Note: the PDK is modified. The flow below ran on IHP SG13G2 with a modified .lib file, in which the cells' delays, pin capacitances and power were randomly rescaled. The results are therefore not those of the original IHP SG13G2. The other PDK files (.lef, .gds, wire RC) are unchanged.

`src/rtl/fifo_uart_tx.sv`:
```
// UART transmitter that drains a show-ahead FIFO. It pops one word per frame
// and shifts it out as start, DATA_WIDTH data bits (LSB first), then stop.
module fifo_uart_tx #(
   parameter int DATA_WIDTH = 8,
   parameter int OVERSAMPLE = 16,
   parameter int SB_TICK    = 16
) (
   input  logic                  clk,
   input  logic                  reset_n,
   input  logic                  s_tick,
   input  logic                  empty,
   input  logic [DATA_WIDTH-1:0] r_data,
   output logic                  rd,
   output logic                  tx,
   output logic                  tx_busy,
   output logic                  tx_done_tick
);

   localparam int TMAX = (OVERSAMPLE > SB_TICK) ? OVERSAMPLE : SB_TICK;
   localparam int TW   = (TMAX > 1) ? $clog2(TMAX) : 1;
   localparam int BW   = (DATA_WIDTH > 1) ? $clog2(DATA_WIDTH) : 1;

   localparam logic [TW-1:0] OS_LAST  = TW'(OVERSAMPLE - 1);
   localparam logic [TW-1:0] SB_LAST  = TW'(SB_TICK - 1);
   localparam logic [TW-1:0] TICK_ONE = TW'(1);
   localparam logic [BW-1:0] BIT_LAST = BW'(DATA_WIDTH - 1);
   localparam logic [BW-1:0] BIT_ONE  = BW'(1);

   typedef enum logic [1:0] {
      IDLE  = 2'd0,
      START = 2'd1,
      DATA  = 2'd2,
      STOP  = 2'd3
   } state_t;

   state_t                r_state;
   logic [TW-1:0]         r_tick;
   logic [BW-1:0]         r_bit;
   logic [DATA_WIDTH-1:0] r_shift;
   logic                  r_tx;
   logic                  r_done;

   logic                  w_pop;
   logic [DATA_WIDTH-1:0] w_shift_nxt;

   // Gating with reset_n keeps the FIFO from being popped while held in reset.
   assign w_pop        = reset_n && (r_state == IDLE) && !empty;
   assign w_shift_nxt  = r_shift >> 1;
   assign rd           = w_pop;
   assign tx           = r_tx;
   assign tx_busy      = (r_state != IDLE);
   assign tx_done_tick = r_done;

   // Frame sequencer: state, baud tick/bit counters, shift register and registered line.
   always_ff @(posedge clk or negedge reset_n) begin
      if (!reset_n) begin
         r_state <= IDLE;
         r_tick  <= '0;
         r_bit   <= '0;
         r_shift <= '0;
         r_tx    <= 1'b1;
         r_done  <= 1'b0;
      end else begin
         r_done <= 1'b0;
         case (r_state)
            IDLE: begin
               r_tx <= 1'b1;
               if (w_pop) begin
                  r_shift <= r_data;
                  r_tick  <= '0;
                  r_tx    <= 1'b0;
                  r_state <= START;
               end
            end
            START: begin
               if (s_tick) begin
                  if (r_tick == OS_LAST) begin
                     r_tick  <= '0;
                     r_bit   <= '0;
                     r_tx    <= r_shift[0];
                     r_state <= DATA;
                  end else begin
                     r_tick <= r_tick + TICK_ONE;
                  end
               end
            end
            DATA: begin
               if (s_tick) begin
                  if (r_tick == OS_LAST) begin
                     r_tick  <= '0;
                     r_shift <= w_shift_nxt;
                     if (r_bit == BIT_LAST) begin
                        r_tx    <= 1'b1;
                        r_state <= STOP;
                     end else begin
                        r_bit <= r_bit + BIT_ONE;
                        r_tx  <= w_shift_nxt[0];
                     end
                  end else begin
                     r_tick <= r_tick + TICK_ONE;
                  end
               end
            end
            STOP: begin
               r_tx <= 1'b1;
               if (s_tick) begin
                  if (r_tick == SB_LAST) begin
                     r_tick  <= '0;
                     r_done  <= 1'b1;
                     r_state <= IDLE;
                  end else begin
                     r_tick <= r_tick + TICK_ONE;
                  end
               end
            end
            default: begin
               r_tx    <= 1'b1;
               r_state <= IDLE;
            end
         endcase
      end
   end

endmodule

```
`config.mk`:
```
export PLATFORM = ihp-sg13g2
export DESIGN_NAME = fifo_uart_tx
export DESIGN_NICKNAME = d
export VERILOG_FILES = /design/src/rtl/fifo_uart_tx.sv
export SDC_FILE = /design/constraint.sdc
export NUM_CORES = 1
export LEC_CHECK = 0
export BUFFER_PORTS_ARGS = -buffer_cell sg13g2_buf_2
export CORE_AREA = 18 18 81 84
export DETAILED_ROUTE_END_ITERATION = 7
export DIE_AREA = 0 0 99 102
export GPL_TIMING_DRIVEN = 1
export HOLD_SLACK_MARGIN = 0.06
export LIB_FILES = /design/modified/sg13g2_stdcell_typ_1p20V_25C.lib
export PLACE_DENSITY_LB_ADDON = 0.25
export SYNTH_ARGS = -nofsm -noshare
export SYNTH_HDL_FRONTEND = slang
export SYNTH_SLANG_ARGS = --single-unit
```
`constraint.sdc`:
```
create_clock -name clk -period 4.5 [get_ports clk]
set_input_delay 0.675 -clock clk [delete_from_list [all_inputs] [get_ports clk]]
set_output_delay 0.675 -clock clk [all_outputs]
set_load 0.005 [all_outputs]
```
`ihp-sg13g2_excerpts/config.mk`:
```
# Some lines of ihp-sg13g2/config.mk
# The design's config.mk overrides what is set with ?=.
export DONT_USE_CELLS += \
sg13g2_lgcp_1 \
sg13g2_sighold \
sg13g2_slgcp_1 \
sg13g2_dfrbp_2
export CORE_MARGIN ?= 17.5
export PLACE_DENSITY ?= 0.65
export MIN_ROUTING_LAYER    ?= Metal2
export MAX_ROUTING_LAYER    ?= Metal5
```
`ihp-sg13g2_excerpts/tech.lef`:
```
# Some lines of ihp-sg13g2/lef/sg13g2_tech.lef
LAYER Metal1
  TYPE ROUTING ;
  DIRECTION HORIZONTAL ;
  PITCH 0.42 ;
  WIDTH 0.16 ;
END Metal1
LAYER Metal2
  TYPE ROUTING ;
  DIRECTION VERTICAL ;
  PITCH 0.48 ;
  WIDTH 0.20 ;
END Metal2
LAYER Metal3
  TYPE ROUTING ;
  DIRECTION HORIZONTAL ;
  PITCH 0.42 ;
  WIDTH 0.20 ;
END Metal3
LAYER Metal4
  TYPE ROUTING ;
  DIRECTION VERTICAL ;
  PITCH 0.48 ;
  WIDTH 0.20 ;
END Metal4
LAYER Metal5
  TYPE ROUTING ;
  DIRECTION HORIZONTAL ;
  PITCH 0.42 ;
  WIDTH 0.20 ;
END Metal5
# Some lines of ihp-sg13g2/lef/sg13g2_stdcell.lef
SITE CoreSite
  CLASS CORE ;
  SIZE 0.48 BY 3.78 ;
END CoreSite
```
`ihp-sg13g2_excerpts/setRC.tcl`:
```
# Some lines of ihp-sg13g2/setRC.tcl
# kohm/um and pF/um, for estimates until the routed wires are extracted.
set_layer_rc -layer Metal2 -resistance 2.53519E-03 -capacitance 1.69121E-04
set_layer_rc -layer Metal3 -resistance 1.54329E-03 -capacitance 1.82832E-04
set_layer_rc -layer Metal4 -resistance 6.31424E-04 -capacitance 1.66454E-04
set_layer_rc -layer Metal5 -resistance 6.84051E-04 -capacitance 8.57431E-05
set_wire_rc -signal -resistance 2.07259E-03 -capacitance 1.73072E-04
set_wire_rc -clock -resistance 2.48603E-03 -capacitance 1.44812E-04
```
`ihp-sg13g2_excerpts/modified/cells.lib`:
```
/* modified .lib: these are not the original PDK's values */
/* Excerpt of the modified library that the flow read. It holds, for a selection of cell families,
   the type with the most total area after synthesis (run 1). Some cells of the worst setup path
   after layout (run 1) are included. Some of that path's arcs have their delay table, with only the
   index points near the path's slews and loads. Further tables are examples, with their first few
   index points only. Other cells, attributes and tables are omitted. */
/* /design/modified/sg13g2_stdcell_typ_1p20V_25C.lib (modified) */
library (sg13g2_stdcell_typ_1p20V_25C) {
  delay_model : table_lookup;
  capacitive_load_unit (1,pf);
  leakage_power_unit : "1pW";
  time_unit : "1ns";
  voltage_unit : "1V";
  nom_voltage : 1.2;
  power_lut_template (POWER_7x7ds1) {
    variable_1 : input_transition_time;
    variable_2 : total_output_net_capacitance;
  }
  lu_table_template (TIMING_DELAY_7x7ds1) {
    variable_1 : input_net_transition;
    variable_2 : total_output_net_capacitance;
  }
  power_lut_template (passive_POWER_7x1ds1) {
    variable_1 : input_transition_time;
  }
  cell (sg13g2_a221oi_1) {
    area : 14.5152;
    cell_leakage_power : 132.599;
    pin (Y) {
      direction : "output";
      function : "!((A1*A2)+(B1*B2)+C1)";
      max_capacitance : 0.3;
      timing () {
        related_pin : "A1";
        timing_sense : negative_unate;
        timing_type : combinational;
        cell_rise (TIMING_DELAY_7x7ds1) {
          index_1 ("0.0186, 0.0966, 0.174");
          index_2 ("0.001, 0.0234");
          values ( \
            "0.221055, 0.636215", \
            "0.279734, 0.699246", \
            "0.320459, 0.746759" \
          );
        }
      }
      internal_power () {
        related_pin : "C1";
        rise_power (POWER_7x7ds1) {
          index_1 ("0.0186, 0.0966");
          index_2 ("0.001, 0.0234, 0.039");
          values ( \
            "0.00360437, 0.00390657, 0.00390758", \
            "0.00346579, 0.00367544, 0.00370889" \
          );
        }
      }
    }
    pin (A1) {
      direction : "input";
      capacitance : 0.00299622;
      rise_capacitance : 0.00297066;
      fall_capacitance : 0.00302177;
    }
    pin (A2) {
      direction : "input";
      capacitance : 0.00303249;
      rise_capacitance : 0.00308127;
      fall_capacitance : 0.00298373;
    }
    pin (B1) {
      direction : "input";
      capacitance : 0.00295378;
      rise_capacitance : 0.00294537;
      fall_capacitance : 0.00296218;
    }
    pin (B2) {
      direction : "input";
      capacitance : 0.0030508;
      rise_capacitance : 0.0031161;
      fall_capacitance : 0.0029855;
    }
    pin (C1) {
      direction : "input";
      capacitance : 0.00288446;
      rise_capacitance : 0.0029627;
      fall_capacitance : 0.00280621;
    }
  }
  cell (sg13g2_and4_1) {
    area : 14.5152;
    cell_leakage_power : 91.1454;
    pin (X) {
      direction : "output";
      function : "(A*B*C*D)";
      max_capacitance : 0.3;
      timing () {
        related_pin : "A";
        timing_sense : positive_unate;
        timing_type : combinational;
        cell_rise (TIMING_DELAY_7x7ds1) {
          index_1 ("0.0186, 0.0966");
          index_2 ("0.001, 0.0234");
          values ( \
            "0.125161, 0.216315", \
            "0.158246, 0.250154" \
          );
        }
      }
    }
    pin (A) {
      direction : "input";
      capacitance : 0.00191951;
      rise_capacitance : 0.00190868;
      fall_capacitance : 0.00193034;
    }
    pin (B) {
      direction : "input";
      capacitance : 0.00202159;
      rise_capacitance : 0.00204951;
      fall_capacitance : 0.00199366;
    }
    pin (C) {
      direction : "input";
      capacitance : 0.00201786;
      rise_capacitance : 0.00205333;
      fall_capacitance : 0.0019824;
    }
    pin (D) {
      direction : "input";
      capacitance : 0.00202431;
      rise_capacitance : 0.00206742;
      fall_capacitance : 0.0019812;
    }
  }
  cell (sg13g2_buf_2) {
    area : 9.072;
    pin (X) {
      direction : "output";
      function : "A";
      max_capacitance : 0.6;
      timing () {
        related_pin : "A";
        timing_sense : positive_unate;
        timing_type : combinational;
        cell_rise (TIMING_DELAY_7x7ds1) {
          index_1 ("0.0186, 0.0966, 0.174");
          index_2 ("0.001, 0.0468, 0.078");
          values ( \
            "0.0824204, 0.185517, 0.249851", \
            "0.137457, 0.242143, 0.306407", \
            "0.173068, 0.279931, 0.344293" \
          );
        }
      }
    }
    pin (A) {
      direction : "input";
      capacitance : 0.00259307;
      rise_capacitance : 0.00263637;
      fall_capacitance : 0.00254976;
    }
  }
  cell (sg13g2_buf_8) {
    area : 23.5872;
    cell_leakage_power : 561.079;
    pin (X) {
      direction : "output";
      function : "A";
      max_capacitance : 2.4;
    }
    pin (A) {
      direction : "input";
      capacitance : 0.00848012;
      rise_capacitance : 0.00862176;
      fall_capacitance : 0.00833849;
    }
  }
  cell (sg13g2_dfrbpq_1) {
    area : 48.9888;
    cell_leakage_power : 239.943;
    pin (Q) {
      direction : "output";
      function : "IQ";
      max_capacitance : 0.3;
      timing () {
        related_pin : "CLK";
        timing_sense : non_unate;
        timing_type : rising_edge;
        cell_rise (TIMING_DELAY_7x7ds1) {
          index_1 ("0.0186, 0.0966");
          index_2 ("0.001, 0.0234");
          values ( \
            "0.209458, 0.296885", \
            "0.259803, 0.348001" \
          );
        }
      }
    }
    pin (CLK) {
      direction : "input";
      capacitance : 0.00265889;
      rise_capacitance : 0.00285058;
      fall_capacitance : 0.00243526;
      internal_power () {
        rise_power (passive_POWER_7x1ds1) {
          index_1 ("0.0186, 0.0966");
          values ( \
            "0.015576, 0.0150313" \
          );
        }
      }
    }
    pin (D) {
      direction : "input";
      capacitance : 0.00136284;
      rise_capacitance : 0.00135315;
      fall_capacitance : 0.00137253;
    }
    pin (RESET_B) {
      direction : "input";
      capacitance : 0.00488319;
      rise_capacitance : 0.00489273;
      fall_capacitance : 0.00487524;
    }
    ff (IQ,IQN) {
      clear : "RESET_B'";
      clocked_on : "CLK";
      next_state : "D";
    }
  }
  cell (sg13g2_inv_1) {
    area : 5.4432;
    cell_leakage_power : 34.6518;
    pin (Y) {
      direction : "output";
      function : "!(A)";
      max_capacitance : 0.3;
    }
    pin (A) {
      direction : "input";
      capacitance : 0.00226529;
      rise_capacitance : 0.00230617;
      fall_capacitance : 0.00222441;
    }
  }
  cell (sg13g2_inv_2) {
    area : 7.2576;
    pin (Y) {
      direction : "output";
      function : "!(A)";
      max_capacitance : 0.6;
      timing () {
        related_pin : "A";
        timing_sense : negative_unate;
        timing_type : combinational;
        cell_rise (TIMING_DELAY_7x7ds1) {
          index_1 ("0.0186, 0.0966");
          index_2 ("0.001, 0.0468, 0.078");
          values ( \
            "0.0302202, 0.142471, 0.215558", \
            "0.0568913, 0.21415, 0.290168" \
          );
        }
      }
    }
    pin (A) {
      direction : "input";
      capacitance : 0.00448316;
      rise_capacitance : 0.00456336;
      fall_capacitance : 0.00440295;
    }
  }
  cell (sg13g2_mux2_1) {
    area : 18.144;
    cell_leakage_power : 214.315;
    pin (X) {
      direction : "output";
      function : "(!S*A0)+(S*A1)";
      max_capacitance : 0.3;
      timing () {
        related_pin : "A0";
        timing_sense : positive_unate;
        timing_type : combinational;
        cell_rise (TIMING_DELAY_7x7ds1) {
          index_1 ("0.0186, 0.0966, 0.174");
          index_2 ("0.001, 0.0234");
          values ( \
            "0.115088, 0.217964", \
            "0.166823, 0.270183", \
            "0.202027, 0.306689" \
          );
        }
      }
    }
    pin (A0) {
      direction : "input";
      capacitance : 0.0030308;
      rise_capacitance : 0.00307708;
      fall_capacitance : 0.00298451;
    }
    pin (A1) {
      direction : "input";
      capacitance : 0.00314422;
      rise_capacitance : 0.00319032;
      fall_capacitance : 0.00309813;
    }
    pin (S) {
      direction : "input";
      capacitance : 0.00550484;
      rise_capacitance : 0.00555528;
      fall_capacitance : 0.00545439;
    }
  }
  cell (sg13g2_nand2_1) {
    area : 7.2576;
    cell_leakage_power : 41.4353;
    pin (Y) {
      direction : "output";
      function : "!(A*B)";
      max_capacitance : 0.3;
    }
    pin (A) {
      direction : "input";
      capacitance : 0.0023376;
      rise_capacitance : 0.00237139;
      fall_capacitance : 0.00230382;
    }
    pin (B) {
      direction : "input";
      capacitance : 0.00241228;
      rise_capacitance : 0.00250778;
      fall_capacitance : 0.00231676;
    }
  }
  cell (sg13g2_nand2_2) {
    area : 10.8864;
    pin (Y) {
      direction : "output";
      function : "!(A*B)";
      max_capacitance : 0.6;
      timing () {
        related_pin : "B";
        timing_sense : negative_unate;
        timing_type : combinational;
        cell_fall (TIMING_DELAY_7x7ds1) {
          index_1 ("0.174, 0.3294, 0.6408");
          index_2 ("0.001, 0.0468");
          values ( \
            "0.094066, 0.268265", \
            "0.116292, 0.337156", \
            "0.145168, 0.444858" \
          );
        }
      }
    }
    pin (A) {
      direction : "input";
      capacitance : 0.00452921;
      rise_capacitance : 0.00460422;
      fall_capacitance : 0.00445421;
    }
    pin (B) {
      direction : "input";
      capacitance : 0.00462764;
      rise_capacitance : 0.00482137;
      fall_capacitance : 0.0044339;
    }
  }
  cell (sg13g2_nor2_1) {
    area : 7.2576;
    cell_leakage_power : 66.3388;
    pin (Y) {
      direction : "output";
      function : "!(A+B)";
      max_capacitance : 0.3;
      internal_power () {
        related_pin : "B";
        rise_power (POWER_7x7ds1) {
          index_1 ("0.0186, 0.0966, 0.174");
          index_2 ("0.001, 0.0234, 0.039");
          values ( \
            "0.00311319, 0.00369548, 0.00369898", \
            "0.00299693, 0.00334247, 0.00339197", \
            "0.00321169, 0.00331164, 0.00333818" \
          );
        }
      }
    }
    pin (A) {
      direction : "input";
      capacitance : 0.00273661;
      rise_capacitance : 0.00271096;
      fall_capacitance : 0.00276226;
    }
    pin (B) {
      direction : "input";
      capacitance : 0.00262715;
      rise_capacitance : 0.00269349;
      fall_capacitance : 0.00256081;
    }
  }
  cell (sg13g2_nor2b_1) {
    area : 9.072;
    pin (Y) {
      direction : "output";
      function : "!(A+!B_N)";
      max_capacitance : 0.3;
      timing () {
        related_pin : "B_N";
        timing_sense : positive_unate;
        timing_type : combinational;
        cell_rise (TIMING_DELAY_7x7ds1) {
          index_1 ("0.0186, 0.0966");
          index_2 ("0.001, 0.0234");
          values ( \
            "0.1445, 0.40843", \
            "0.211912, 0.47634" \
          );
        }
      }
    }
    pin (A) {
      direction : "input";
      capacitance : 0.00263113;
      rise_capacitance : 0.00269764;
      fall_capacitance : 0.00256462;
    }
    pin (B_N) {
      direction : "input";
      capacitance : 0.00203934;
      rise_capacitance : 0.00206652;
      fall_capacitance : 0.00201217;
    }
  }
  cell (sg13g2_o21ai_1) {
    area : 9.072;
    cell_leakage_power : 122.841;
    pin (Y) {
      direction : "output";
      function : "!((A1+A2)*B1)";
      max_capacitance : 0.3;
      timing () {
        related_pin : "A1";
        timing_sense : negative_unate;
        timing_type : combinational;
        cell_rise (TIMING_DELAY_7x7ds1) {
          index_1 ("0.0186, 0.0966, 0.174");
          index_2 ("0.001, 0.0234");
          values ( \
            "0.0795414, 0.266116", \
            "0.113464, 0.304678", \
            "0.135522, 0.33768" \
          );
        }
      }
    }
    pin (A1) {
      direction : "input";
      capacitance : 0.00252866;
      rise_capacitance : 0.00259813;
      fall_capacitance : 0.00245919;
    }
    pin (A2) {
      direction : "input";
      capacitance : 0.00250545;
      rise_capacitance : 0.00264566;
      fall_capacitance : 0.00236525;
    }
    pin (B1) {
      direction : "input";
      capacitance : 0.00240722;
      rise_capacitance : 0.00247472;
      fall_capacitance : 0.00233973;
    }
  }
  cell (sg13g2_xor2_1) {
    area : 14.5152;
    cell_leakage_power : 105.346;
    pin (X) {
      direction : "output";
      function : "(A^B)";
      max_capacitance : 0.3;
      timing () {
        related_pin : "A";
        timing_sense : non_unate;
        timing_type : combinational;
        cell_rise (TIMING_DELAY_7x7ds1) {
          index_1 ("0.0186, 0.0966");
          index_2 ("0.001, 0.0234, 0.039");
          values ( \
            "0.0810422, 0.26312, 0.387826", \
            "0.120529, 0.308798, 0.433909" \
          );
        }
      }
    }
    pin (A) {
      direction : "input";
      capacitance : 0.00436641;
      rise_capacitance : 0.00441837;
      fall_capacitance : 0.00431443;
    }
    pin (B) {
      direction : "input";
      capacitance : 0.00390306;
      rise_capacitance : 0.00396475;
      fall_capacitance : 0.00384138;
    }
  }
}
```
# results with the modified .lib
## The excerpt's cells in the synthesized netlist (run 1)

Cells by type:

| cell | count | total area (um^2) |
|---|---|---|
| dfrbpq_1 | 19 | 930.8 |
| a221oi_1 | 10 | 145.2 |
| nor2_1 | 16 | 116.1 |
| o21ai_1 | 9 | 81.6 |
| inv_1 | 14 | 76.2 |
| nand2_1 | 8 | 58.1 |
| xor2_1 | 2 | 29.0 |
| buf_8 | 1 | 23.6 |
| mux2_1 | 1 | 18.1 |
| and4_1 | 1 | 14.5 |
| nand2_2 | 1 | 10.9 |
| nor2b_1 | 1 | 9.1 |
| inv_2 | 1 | 7.3 |
| types not in the excerpt (12) | 22 | 228.6 |
| all cells | 106 | 1749.1 |

## Slew, load and delay along the final worst setup path (run 1)

Extracted parasitics: loads include the wires, and delays are computed at the effective capacitance, not at the whole load.

- Path type: in2out
- Input arrival: 0.6750 ns

Arc by arc:

| cell | pins | transitions | wire delay to the input (ns) | slew at the input (ns) | load capacitance (pF) | cell delay (ns) |
|---|---|---|---|---|---|---|
| buf_2 | A -> X | rise -> rise | 0.0000 | 0.0001 | 0.0080 | 0.0851 |
| nor2b_1 | B_N -> Y | rise -> rise | 0.0001 | 0.0396 | 0.0171 | 0.3527 |
| nand2_2 | B -> Y | rise -> fall | 0.0001 | 0.3128 | 0.0077 | 0.1453 |
| inv_2 | A -> Y | fall -> rise | 0.0000 | 0.0922 | 0.0287 | 0.1487 |
| buf_2 | A -> X | rise -> rise | 0.0007 | 0.1302 | 0.0077 | 0.1684 |

- Arrival time: 1.5763 ns
- Required time: 3.8250 ns
- Slack: 2.2487 ns

# results with the modified .lib
==> out/qor.csv, run 1 <==
stage;metric;value;unit
logic_synthesis;yosys_warnings;1;
worst_hold_path;hold_path.class;register to register;
placement;numPortBuffers;15;
setup_path;critical_path_class;input port to output pin;
finish;layout-area-overhead-vs-synth;11.2;%
cts;clock_tree_from_tritoncts;built;
logic_synthesis;seq_area_frac_synth;53.2;%
setup_path;crit_path_max_fanout;6;
route;route.detailed.wl_per_inst;22.4;um
route;drt-vias-per-instance;6.04;
route;post-route-drc-count;0;
cts;cts-hold-fix-buffers;0;
global_route;grt_max_degree;9;
floorplan;fp.dieH;102;um
global_route;initial_antenna_violation_count;0;
cts;clk-insertion-delay-late;0.32;ns
pwr;vdd.ir_drop.worst;1.55;mV
cts;cts_post_setup_buffers_inserted;0;
route;metal3WireLength;1240;um
pwr;power.switching_fraction;18.4;%
placement;dp_hpwl;2280;um
logic_synthesis;synth_area;1750;um2
sta;drv_slew;0;
cts;htree_num_levels;2;
logic_synthesis;synthesis.instances;106;
global_route;grt_pass1_wl;5080;um
logic_synthesis;mappedNetlistNets;118;
pwr;power.density_cell_area;331;nW/um2
route;wl_metal2;1610;um
finish;fraction_of_layout_instances_using_a_drive_strength_above_1;19.8;%
finish;layout.cells.most_common_list;21 x sg13g2_buf_2, 19 x sg13g2_dfrbpq_1, 16 x sg13g2_nor2_1;
pwr;net_switching_power_figure;119;uW
pwr;power.share.combinational;17.4;%
setup_path;critical_path_required;3.83;ns
floorplan;floorplan.die.width;99;um
route;via_count;791;
setup_path;cpPeakStageDelay;0.35;ns
pwr;power.static_leakage;0.107;uW
sta;period_share;50.0;%
floorplan;tapCellCount;0;
route;top_signal_layer_used;Metal4;
pwr;sequentialPowerShare;71.5;%
setup_path;crit_top_cell;sg13g2_buf_2;
global_route;grt_use_total;4.72;%
logic_synthesis;post_synth_num_cell_types;25;
cts;cts_inserted_buffers;5;
setup_path;cp_slowest_cell;sg13g2_nor2b_1;
pwr;internal-power;526;uW
floorplan;floorplan.die_area;10100;um2
finish;final_cell_area;1950;um2
global_route;first_global_vias;841;
route;antenna_violating_nets_post_route;0;
floorplan;rows;17;
setup_path;critical_path.endpoint_type;output pin;
sta;finalSetupViolations;0;
placement;postPlaceCellArea;1890;um2
cts;worst_setup_hold_path_clk_slew;0.08;ns
floorplan;ioPinCount;16;
cts;cts-root-buf;sg13g2_buf_2;
sta;fin_worst_skew;0.0129;ns
sta;grt_setup_unrepaired;no;
pwr;report.power.total;644;uW
sta;fanout_violations;0;
pwr;clock_power_share;11.1;%
route;drt_wl_total;2940;um
cts;cts.sink_count;19;
sta;tightestPinTransition;0.361;ns
route;drt-pass1-iter-count;4;
cts;cts_resized;0;
floorplan;std_cell_core_area;4010;um2
finish;finalNetCount;144;
route;drt_first_iter_violations;108;
logic_synthesis;synth_area_per_cell;16.5;um2
sta;max_freq;444;MHz
route;route.metal4.wl;86;um
global_route;gr-total-overflow;0;
setup_path;path_cells;buf_2 > nor2b_1 > nand2_2 > inv_2 > buf_2;
setup_path;start_kind;input port;
flow_run;max_cap_viol_count;0;
cts;clk_path_buf_depth;2;
placement;routability_congestion_estimate;0.460;
finish;leading_cell_type_in_the_layout_fill_and_taps_excluded;sg13g2_buf_2;
sta;period_needed;2.25;ns
sta;slew_headroom;85.6;%
finish;antenna-diode-count;0;
run_status;outcome;finished, final reports clean;
logic_synthesis;synth_seq_cells;19;
sta;final_hold_vio_count;0;
setup_path;data_arrival_time_at_the_worst_slack_endpoint;1.58;ns
floorplan;initial_utilization;43.6;%
sta;tns;0;ns
path summary, 6_finish.rpt:
path | startpoint | depth (start not counted) | end | slack (ns)
min reg2reg | r_shift[7]$_DFFE_PN0P_ | 2 | r_shift[7]$_DFFE_PN0P_ | 0.43
max in group asynchronous | reset_n | 3 | r_shift[7]$_DFFE_PN0P_ | 3.07
min in group asynchronous | reset_n | 2 | r_shift[1]$_DFFE_PN0P_ | 0.95
max reg2reg | r_tick[0]$_DFFE_PN0P_ | 4 | r_shift[0]$_DFFE_PN0P_ | 2.47
min | r_shift[7]$_DFFE_PN0P_ | 2 | r_shift[7]$_DFFE_PN0P_ | 0.43
max | reset_n | 5 | rd | 2.25
cells by family after synthesis:
kind of cell | Yosys count | synth area share, %
xor gates and xnor gates | 3 | 2.49
and+or+nand+nor | 40 | 19.8
AOI/OAI and AO/OA | 25 | 16.1
buffers and inverters | 18 | 7.37
DFF | 19 | 53.2
muxes | 1 | 1.04
through the flow:
stage | util, % | worst slack [ns] | hold WS [ns] | std cells
4_1_cts | 48.5 | 2.22 | 0.444 | 131
5_1_grt | 48.5 | 2.06 | 0.476 | 131
3_5_place_dp | 47.1 | 2.00 | 0.412 | 125
3_3_place_gp | 47.1 | 2.11 | 0.378 | 125
2_1_floorplan | - | 2.53 | 0.356 | 106
6_report | 48.5 | 2.25 | 0.434 | 131
Yosys cell counts:
| cell | n | area, um2 |
|---|---|---|
| sg13g2_inv_1 | 14 | 76.2 |
| sg13g2_nor3_2 | 1 | 16.3 |
| sg13g2_a21oi_1 | 6 | 54.4 |
| sg13g2_buf_8 | 1 | 23.6 |
| sg13g2_nand2_1 | 8 | 58.1 |
| sg13g2_nor2b_1 | 1 | 9.07 |
| sg13g2_inv_2 | 1 | 7.26 |
| sg13g2_o21ai_1 | 9 | 81.6 |
| sg13g2_nor2_2 | 2 | 21.8 |
| sg13g2_xor2_1 | 2 | 29.0 |
| sg13g2_nand4_1 | 3 | 32.7 |
| sg13g2_a221oi_1 | 10 | 145 |
| sg13g2_and4_1 | 1 | 14.5 |
| sg13g2_nand2_2 | 1 | 10.9 |
| sg13g2_and2_1 | 1 | 9.07 |
| sg13g2_nor3_1 | 1 | 9.07 |
| sg13g2_xnor2_1 | 1 | 14.5 |
| sg13g2_dfrbpq_1 | 19 | 931 |
| sg13g2_nor2_1 | 16 | 116 |
| sg13g2_buf_1 | 1 | 7.26 |
| sg13g2_nand2b_1 | 1 | 9.07 |
| sg13g2_mux2_1 | 1 | 18.1 |
| sg13g2_and3_1 | 1 | 12.7 |
| sg13g2_buf_4 | 1 | 14.5 |
| sg13g2_nand3_1 | 3 | 27.2 |
worst max-delay path, delay by kind of cell:
| kind | cells | cell delay (ns) |
|---|---|---|
| simple gates | 2 | 0.50 |
| buf+inv | 3 | 0.41 |
metal layers:
metal / up-vias / track usage, %
Metal2: 345 / 12.0
Metal4: 0 / 0
Metal3: 18 / 7.32
Metal5: - / 0
Metal1: 428 / -
area by class of cell:
type                            count  area, um2
Clock buffer                        6       54.4
Timing Repair Buffer               22        187
Inverter                           15       83.5
Multi-Input combinational cell     69        689
Fill cell                         237       2060
Sequential cell                    19        931
sequential cells by signal (all words and copies together), names as in the netlist:
register and cells:
r_tick 4, tx 1, r_bit 3, tx_done_tick 1
r_state 2, r_shift 8
power groups by stage:
stage / Combinational (uW) / Clock, uW / Sequential [uW]
after CTS: 113 / 73.3 / 461
after global routing: 130 / 81.2 / 465
after floorplan: 96.3 / 0 / 460
after global placement: 109 / 0 / 467
after detailed placement: 113 / 0 / 469
final: 112 / 71.5 / 460
No activity file was read; power rests on OpenSTA's default activity.
==> run 2, diff against run 1 <==
Clock period 4.5 ns to 1.98 ns, I/O delays scaled along.
# results with the modified .lib
==> run 2 against run 1 <==
Largest cell class unchanged; critical path type is now register to register; hold slack worse by 0.22 ns; non-clock buffer count is 3 higher; clock power is 130% higher; sequential power is 130% higher; wire length is 2.9% higher; via count is 2.9% higher; combinational power is 130% higher.
==> out/qor.csv, run 2 (same netlist as run 1, synthesis figures left out) <==
stage;metric;value;unit
run_status;outcome;finished, final reports clean;
sta;drv_slew;0;
sta;grt_setup_unrepaired;no;
sta;fin_worst_skew;0.00888;ns
sta;final_hold_vio_count;0;
floorplan;fp.dieH;102;um
finish;finish.cell_count_without_fillers;134;
finish;final_cell_area;1970;um2
pwr;internal-power;1200;uW
floorplan;floorplan.die_area;10100;um2
sta;max_freq;563;MHz
floorplan;tapCellCount;0;
finish;leading_cell_type_in_the_layout_fill_and_taps_excluded;sg13g2_buf_2;
cts;clk-insertion-delay-late;0.31;ns
global_route;grt_pass1_wl;5010;um
sta;tightestPinTransition;0.320;ns
cts;cts_inserted_buffers;5;
sta;period_needed;1.78;ns
floorplan;ioPinCount;16;
route;drt_wl_total;3020;um
pwr;power.density_cell_area;746;nW/um2
sta;fanout_violations;0;
placement;numPortBuffers;15;
setup_path;cpPeakStageDelay;0.34;ns
pwr;sequentialPowerShare;71.4;%
placement;routability_congestion_estimate;0.471;
sta;finalHoldWorstSlack;0.216;ns
cts;worst_setup_hold_path_clk_slew;0.09;ns
cts;htree_num_levels;2;
setup_path;start_kind;register;
sta;slew_headroom;87.2;%
finish;postLayoutCoreUtil;49.2;%
pwr;net_switching_power_figure;275;uW
route;drt-vias-per-instance;6.07;
sta;finalSetupViolations;0;
pwr;power.share.combinational;17.5;%
floorplan;floorplan.die.width;99;um
placement;dp_hpwl;2320;um
setup_path;data_arrival_time_at_the_worst_slack_endpoint;1.84;ns
finish;top_regs;r_shift: 8 flops, r_tick: 4 flops, r_bit: 3 flops;
global_route;grt_use_total;4.60;%
route;post-route-drc-count;0;
route;drt_first_iter_violations;59;
finish;finalNetCount;147;
cts;cts.sink_count;19;
floorplan;rows;17;
placement;dp.cells;128;
pwr;power.static_leakage;0.101;uW
setup_path;critical_path_class;register to register;
pwr;clock_power_share;11.1;%
placement;postPlaceCellArea;1910;um2
cts;cts-hold-fix-buffers;0;
pwr;power.switching_fraction;18.7;%
floorplan;initial_utilization;43.6;%
finish;top_reg_by_flops;r_shift;
route;antenna_violating_nets_post_route;0;
setup_path;path_cells;nand4_1 > nor3_2 > buf_1 > buf_2 > a221oi_1;
cts;cts-root-buf;sg13g2_buf_2;
route;route.detailed.wl_per_inst;22.5;um
finish;layout-area-overhead-vs-synth;12.8;%
global_route;grt_max_degree;9;
finish;fraction_of_layout_instances_using_a_drive_strength_above_1;20.9;%
floorplan;std_cell_core_area;4010;um2
route;via_count;814;
finish;layout.cells.most_common_list;22 x sg13g2_buf_2, 19 x sg13g2_dfrbpq_1, 15 x sg13g2_nor2_1;
cts;clk_path_buf_depth;2;
global_route;gr-total-overflow;0;
global_route;first_global_vias;833;
setup_path;crit_path_max_fanout;8;
global_route;initial_antenna_violation_count;0;
flow_run;max_cap_viol_count;0;
finish;antenna-diode-count;0;
finish;largest_register_ffs;8;
setup_path;cp_slowest_cell;sg13g2_dfrbpq_1;
setup_path;critical_path.endpoint_type;register;
cts;clock_tree_from_tritoncts;built;
route;drt-pass1-iter-count;4;
setup_path;critical_path_required;2.05;ns
worst_hold_path;hold_path.class;input port to register;
pwr;vdd.ir_drop.worst;3.79;mV
sta;period_share;89.7;%
sta;tns;0;ns
[run 2: cell type report]
type                            instances  area (um2)
Sequential cell                        19         931
Clock buffer                            6        54.4
Fill cell                             256        2040
Inverter                               15        83.5
Timing Repair Buffer                   25         210
Multi-Input combinational cell         69         693
[run 2: path summary, 6_finish.rpt]
kind | start | endpoint | slack (ns) | cells past startpoint
setup / recovery | r_tick[0]$_DFFE_PN0P_ | r_shift[0]$_DFFE_PN0P_ | 0.20 | 5
hold / removal | r_data[7] | r_shift[7]$_DFFE_PN0P_ | 0.22 | 3
setup reg to reg | r_tick[0]$_DFFE_PN0P_ | r_shift[0]$_DFFE_PN0P_ | 0.20 | 5
hold reg to reg | r_shift[7]$_DFFE_PN0P_ | r_shift[7]$_DFFE_PN0P_ | 0.42 | 2
max in group asynchronous | reset_n | r_bit[1]$_DFFE_PN0P_ | 0.63 | 4
min in group asynchronous | reset_n | r_tick[2]$_DFFE_PN0P_ | 0.57 | 2
[run 2: power groups by stage]
stage	Sequential, uW	Combinational, uW	Clock [uW]
2_1_floorplan	1050	219	0
3_3_place_gp	1070	248	0
3_5_place_dp	1070	258	0
4_1_cts	1050	260	167
5_1_grt	1060	288	187
6_report	1050	258	163
[run 2: layer usage]
metal   wire length [um]  global-route usage, %  up-vias  part of all wire (%)
Metal1                 -                      -      435                     -
Metal5                 0                      0        -                     0
Metal3              1260                   6.80       15                    42
Metal4                62                      0        0                   2.1
Metal2              1700                   12.1      364                    56
[run 2: repair_timing]
item,4_1_cts,5_1_grt
setup buffers,0,0
gates resized for setup,0,2
setup endpoints to repair,0,8
[run 2: worst max-delay path, delay by kind of cell (launching register included)]
family / cells / cell delay [ns]
and+or+nand+nor: 2 / 0.52
DFF: 1 / 0.34
buffers and inverters: 2 / 0.45
AOI/OAI and AO/OA: 1 / 0.23
[run 2: metrics by stage]
| stage | power [uW] | worst slack (ns) |
|---|---|---|
| 4_1_cts | 1480 | 0.0633 |
| 3_5_place_dp | 1330 | -0.0199 |
| 5_1_grt | 1530 | 0.0552 |
| 6_report | 1470 | 0.203 |
| 2_1_floorplan | 1260 | 0.386 |
| 3_3_place_gp | 1310 | 0.0678 |
==> run 3, diff against run 2 <==
Settings changed: REMOVE_ABC_BUFFERS set to 1, SLEW_MARGIN set to 0.
# results with the modified .lib
==> run 3 against run 2 <==
First-iteration DRC count is 25% higher; via count down 3.2%; clock skew up 0.015 ns.
==> out/qor.csv, run 3 (same netlist as run 1, synthesis figures left out) <==
stage;metric;value;unit
finish;finish.cell_count_without_fillers;134;
cts;cts-hold-fix-buffers;0;
finish;antenna-diode-count;0;
worst_hold_path;worst_hold_path.endpoint;r_shift[7]$_DFFE_PN0P_;
finish;top_reg_by_flops;r_shift;
sta;period_needed;1.85;ns
floorplan;fp.dieH;102;um
cts;cts.sink_count;19;
sta;slew_headroom;87.7;%
global_route;gr-total-overflow;0;
sta;fanout_violations;0;
worst_hold_path;hold-path-cell-count;3;
sta;drv_slew;0;
setup_path;critical_path.endpoint_type;register;
floorplan;rows;17;
sta;grt_setup_unrepaired;no;
setup_path;critical_path_required;2.03;ns
setup_path;worst-r2r-setup-slack;0.13;ns
cts;clk_path_buf_depth;2;
route;antenna_violating_nets_post_route;0;
pwr;power.density_cell_area;746;nW/um2
global_route;global_route.usage.metal4;0;%
setup_path;regToRegStartpoint;r_tick[0]$_DFFE_PN0P_;
pwr;power.static_leakage;0.103;uW
pwr;report.power.total;1470;uW
setup_path;timing.rr.end;r_shift[1]$_DFFE_PN0P_;
floorplan;floorplan.die.width;99;um
worst_hold_path;hold_path.class;input port to register;
setup_path;cpPeakStageDelay;0.34;ns
floorplan;floorplan.die_area;10100;um2
sta;fin_worst_skew;0.0244;ns
route;drt-vias-per-instance;5.88;
cts;cts_inserted_buffers;5;
global_route;global_route.usage.metal3;6.73;%
route;via_count;788;
cts;htree_num_levels;2;
global_route;grt_use_total;4.53;%
finish;leading_cell_type_in_the_layout_fill_and_taps_excluded;sg13g2_buf_2;
global_route;grt_max_degree;9;
placement;routability_congestion_estimate;0.471;
setup_path;critical_path_class;register to register;
finish;finalNetCount;147;
placement;numPortBuffers;15;
cts;clock_tree_from_tritoncts;built;
finish;fillers;248;
floorplan;initial_utilization;43.6;%
setup_path;crit_path_max_fanout;7;
sta;tns;0;ns
sta;tightestPinTransition;0.309;ns
cts;cts-root-buf;sg13g2_buf_2;
route;drt-pass1-iter-count;4;
finish;fraction_of_layout_instances_using_a_drive_strength_above_1;20.1;%
pwr;vdd.ir_drop.worst;4.28;mV
placement;dp_hpwl;2310;um
route;drt_wl_total;2950;um
global_route;grt_use_metal2;11.9;%
setup_path;path_cells;nand4_1 > nor3_2 > buf_2 > buf_1 > a221oi_1;
run_status;outcome;finished, final reports clean;
global_route;grt_pass1_wl;4830;um
global_route;grt-busiest-layer;Metal2;
setup_path;data_arrival_time_at_the_worst_slack_endpoint;1.90;ns
finish;postLayoutCoreUtil;49.1;%
sta;finalSetupViolations;0;
finish;largest_register_ffs;8;
worst_hold_path;min_from;r_data[7];
route;post-route-drc-count;0;
flow_run;max_cap_viol_count;0;
finish;layout.cells.most_common_list;22 x sg13g2_buf_2, 19 x sg13g2_dfrbpq_1, 16 x sg13g2_nor2_1;
setup_path;cp_slowest_cell;sg13g2_dfrbpq_1;
finish;top_regs;r_shift: 8 flops, r_tick: 4 flops, r_bit: 3 flops;
floorplan;std_cell_core_area;4010;um2
sta;final_hold_vio_count;0;
finish;layout-area-overhead-vs-synth;12.6;%
cts;worst_setup_hold_path_clk_slew;0.10;ns
global_route;initial_antenna_violation_count;0;
sta;max_freq;540;MHz
setup_path;start_kind;register;
cts;clk-insertion-delay-late;0.31;ns
global_route;first_global_vias;794;
floorplan;tapCellCount;0;
floorplan;ioPinCount;16;
cts;cts_post_setup_buffers_inserted;0;
setup_path;timing.reg2reg.worst_path_depth;5;
placement;dp.cells;128;
route;drt_first_iter_violations;74;
sta;period_share;93.5;%
route;route.detailed.wl_per_inst;22.0;um
==> run 3: cell count changes in the layout (fill, tap and decap cells not counted) <==
| cell | change |
|---|---|
| sg13g2_nor2_2 | -1 |
| sg13g2_nor2_1 | +1 |
==> run 3: worst max path at each step <==
stage,startpoint,to,slack (ns),depth (start not counted)
after CTS,r_tick[0]$_DFFE_PN0P_,r_shift[1]$_DFFE_PN0P_,0.06,5
after detailed placement,s_tick,r_shift[0]$_DFFE_PN0P_,0.03,6
after floorplan,s_tick,r_shift[0]$_DFFE_PN0P_,-0.04,4
after global routing,r_tick[0]$_DFFE_PN0P_,r_shift[1]$_DFFE_PN0P_,0.01,5
after global placement,reset_n,r_shift[5]$_DFFE_PN0P_,0.09,6
final,r_tick[0]$_DFFE_PN0P_,r_shift[1]$_DFFE_PN0P_,0.13,5
==> run 3: worst max-delay path: cells and delay by family, from the launching register on <==
kind | cells | cell delay (ns)
flip-flops | 1 | 0.34
AND/OR/NAND/NOR | 2 | 0.52
buffers and inverters | 2 | 0.49
AO/OA/AOI/OAI | 1 | 0.24
==> run 3: layer usage <==
metal | wire (um) | share of wire [%] | up-vias
Metal5 | 0 | 0 | -
Metal4 | 21 | 0.71 | 0
Metal3 | 1220 | 41 | 9
Metal2 | 1710 | 58 | 343
Metal1 | - | - | 436
==> run 3: per-stage QoR <==
stage	hold WS [ns]	setup WS, ns	instance area [um2]
after global routing	0.208	0.0123	1970
after detailed placement	0.390	0.0322	1910
after global placement	0.384	0.0931	1910
final	0.224	0.129	1970
after floorplan	0.356	-0.0370	1700
after CTS	0.213	0.0576	1970
==> run 3: area by class of cell <==
type | instances | area, um2 | share of cell area [%]
sequential | 19 | 931 | 47.3
timing repair buffer | 25 | 210 | 10.7
inverter | 15 | 83.5 | 4.24
multi-input combinational | 69 | 689 | 35.0
clock buffer | 6 | 54.4 | 2.76
==> run 3: what timing repair did <==
item,4_1_cts,5_1_grt
endpoints found under the setup margin,0,5
resized for setup,0,1
endpoints found under the hold margin,0,0
==> run 3: power breakdown <==
| part | switching, uW | internal (uW) | total [uW] |
|---|---|---|---|
| logic | 132 | 123 | 255 |
| registers | 55.6 | 994 | 1050 |
| clock network | 84.5 | 78.3 | 163 |
| total | 272 | 1200 | 1470 |
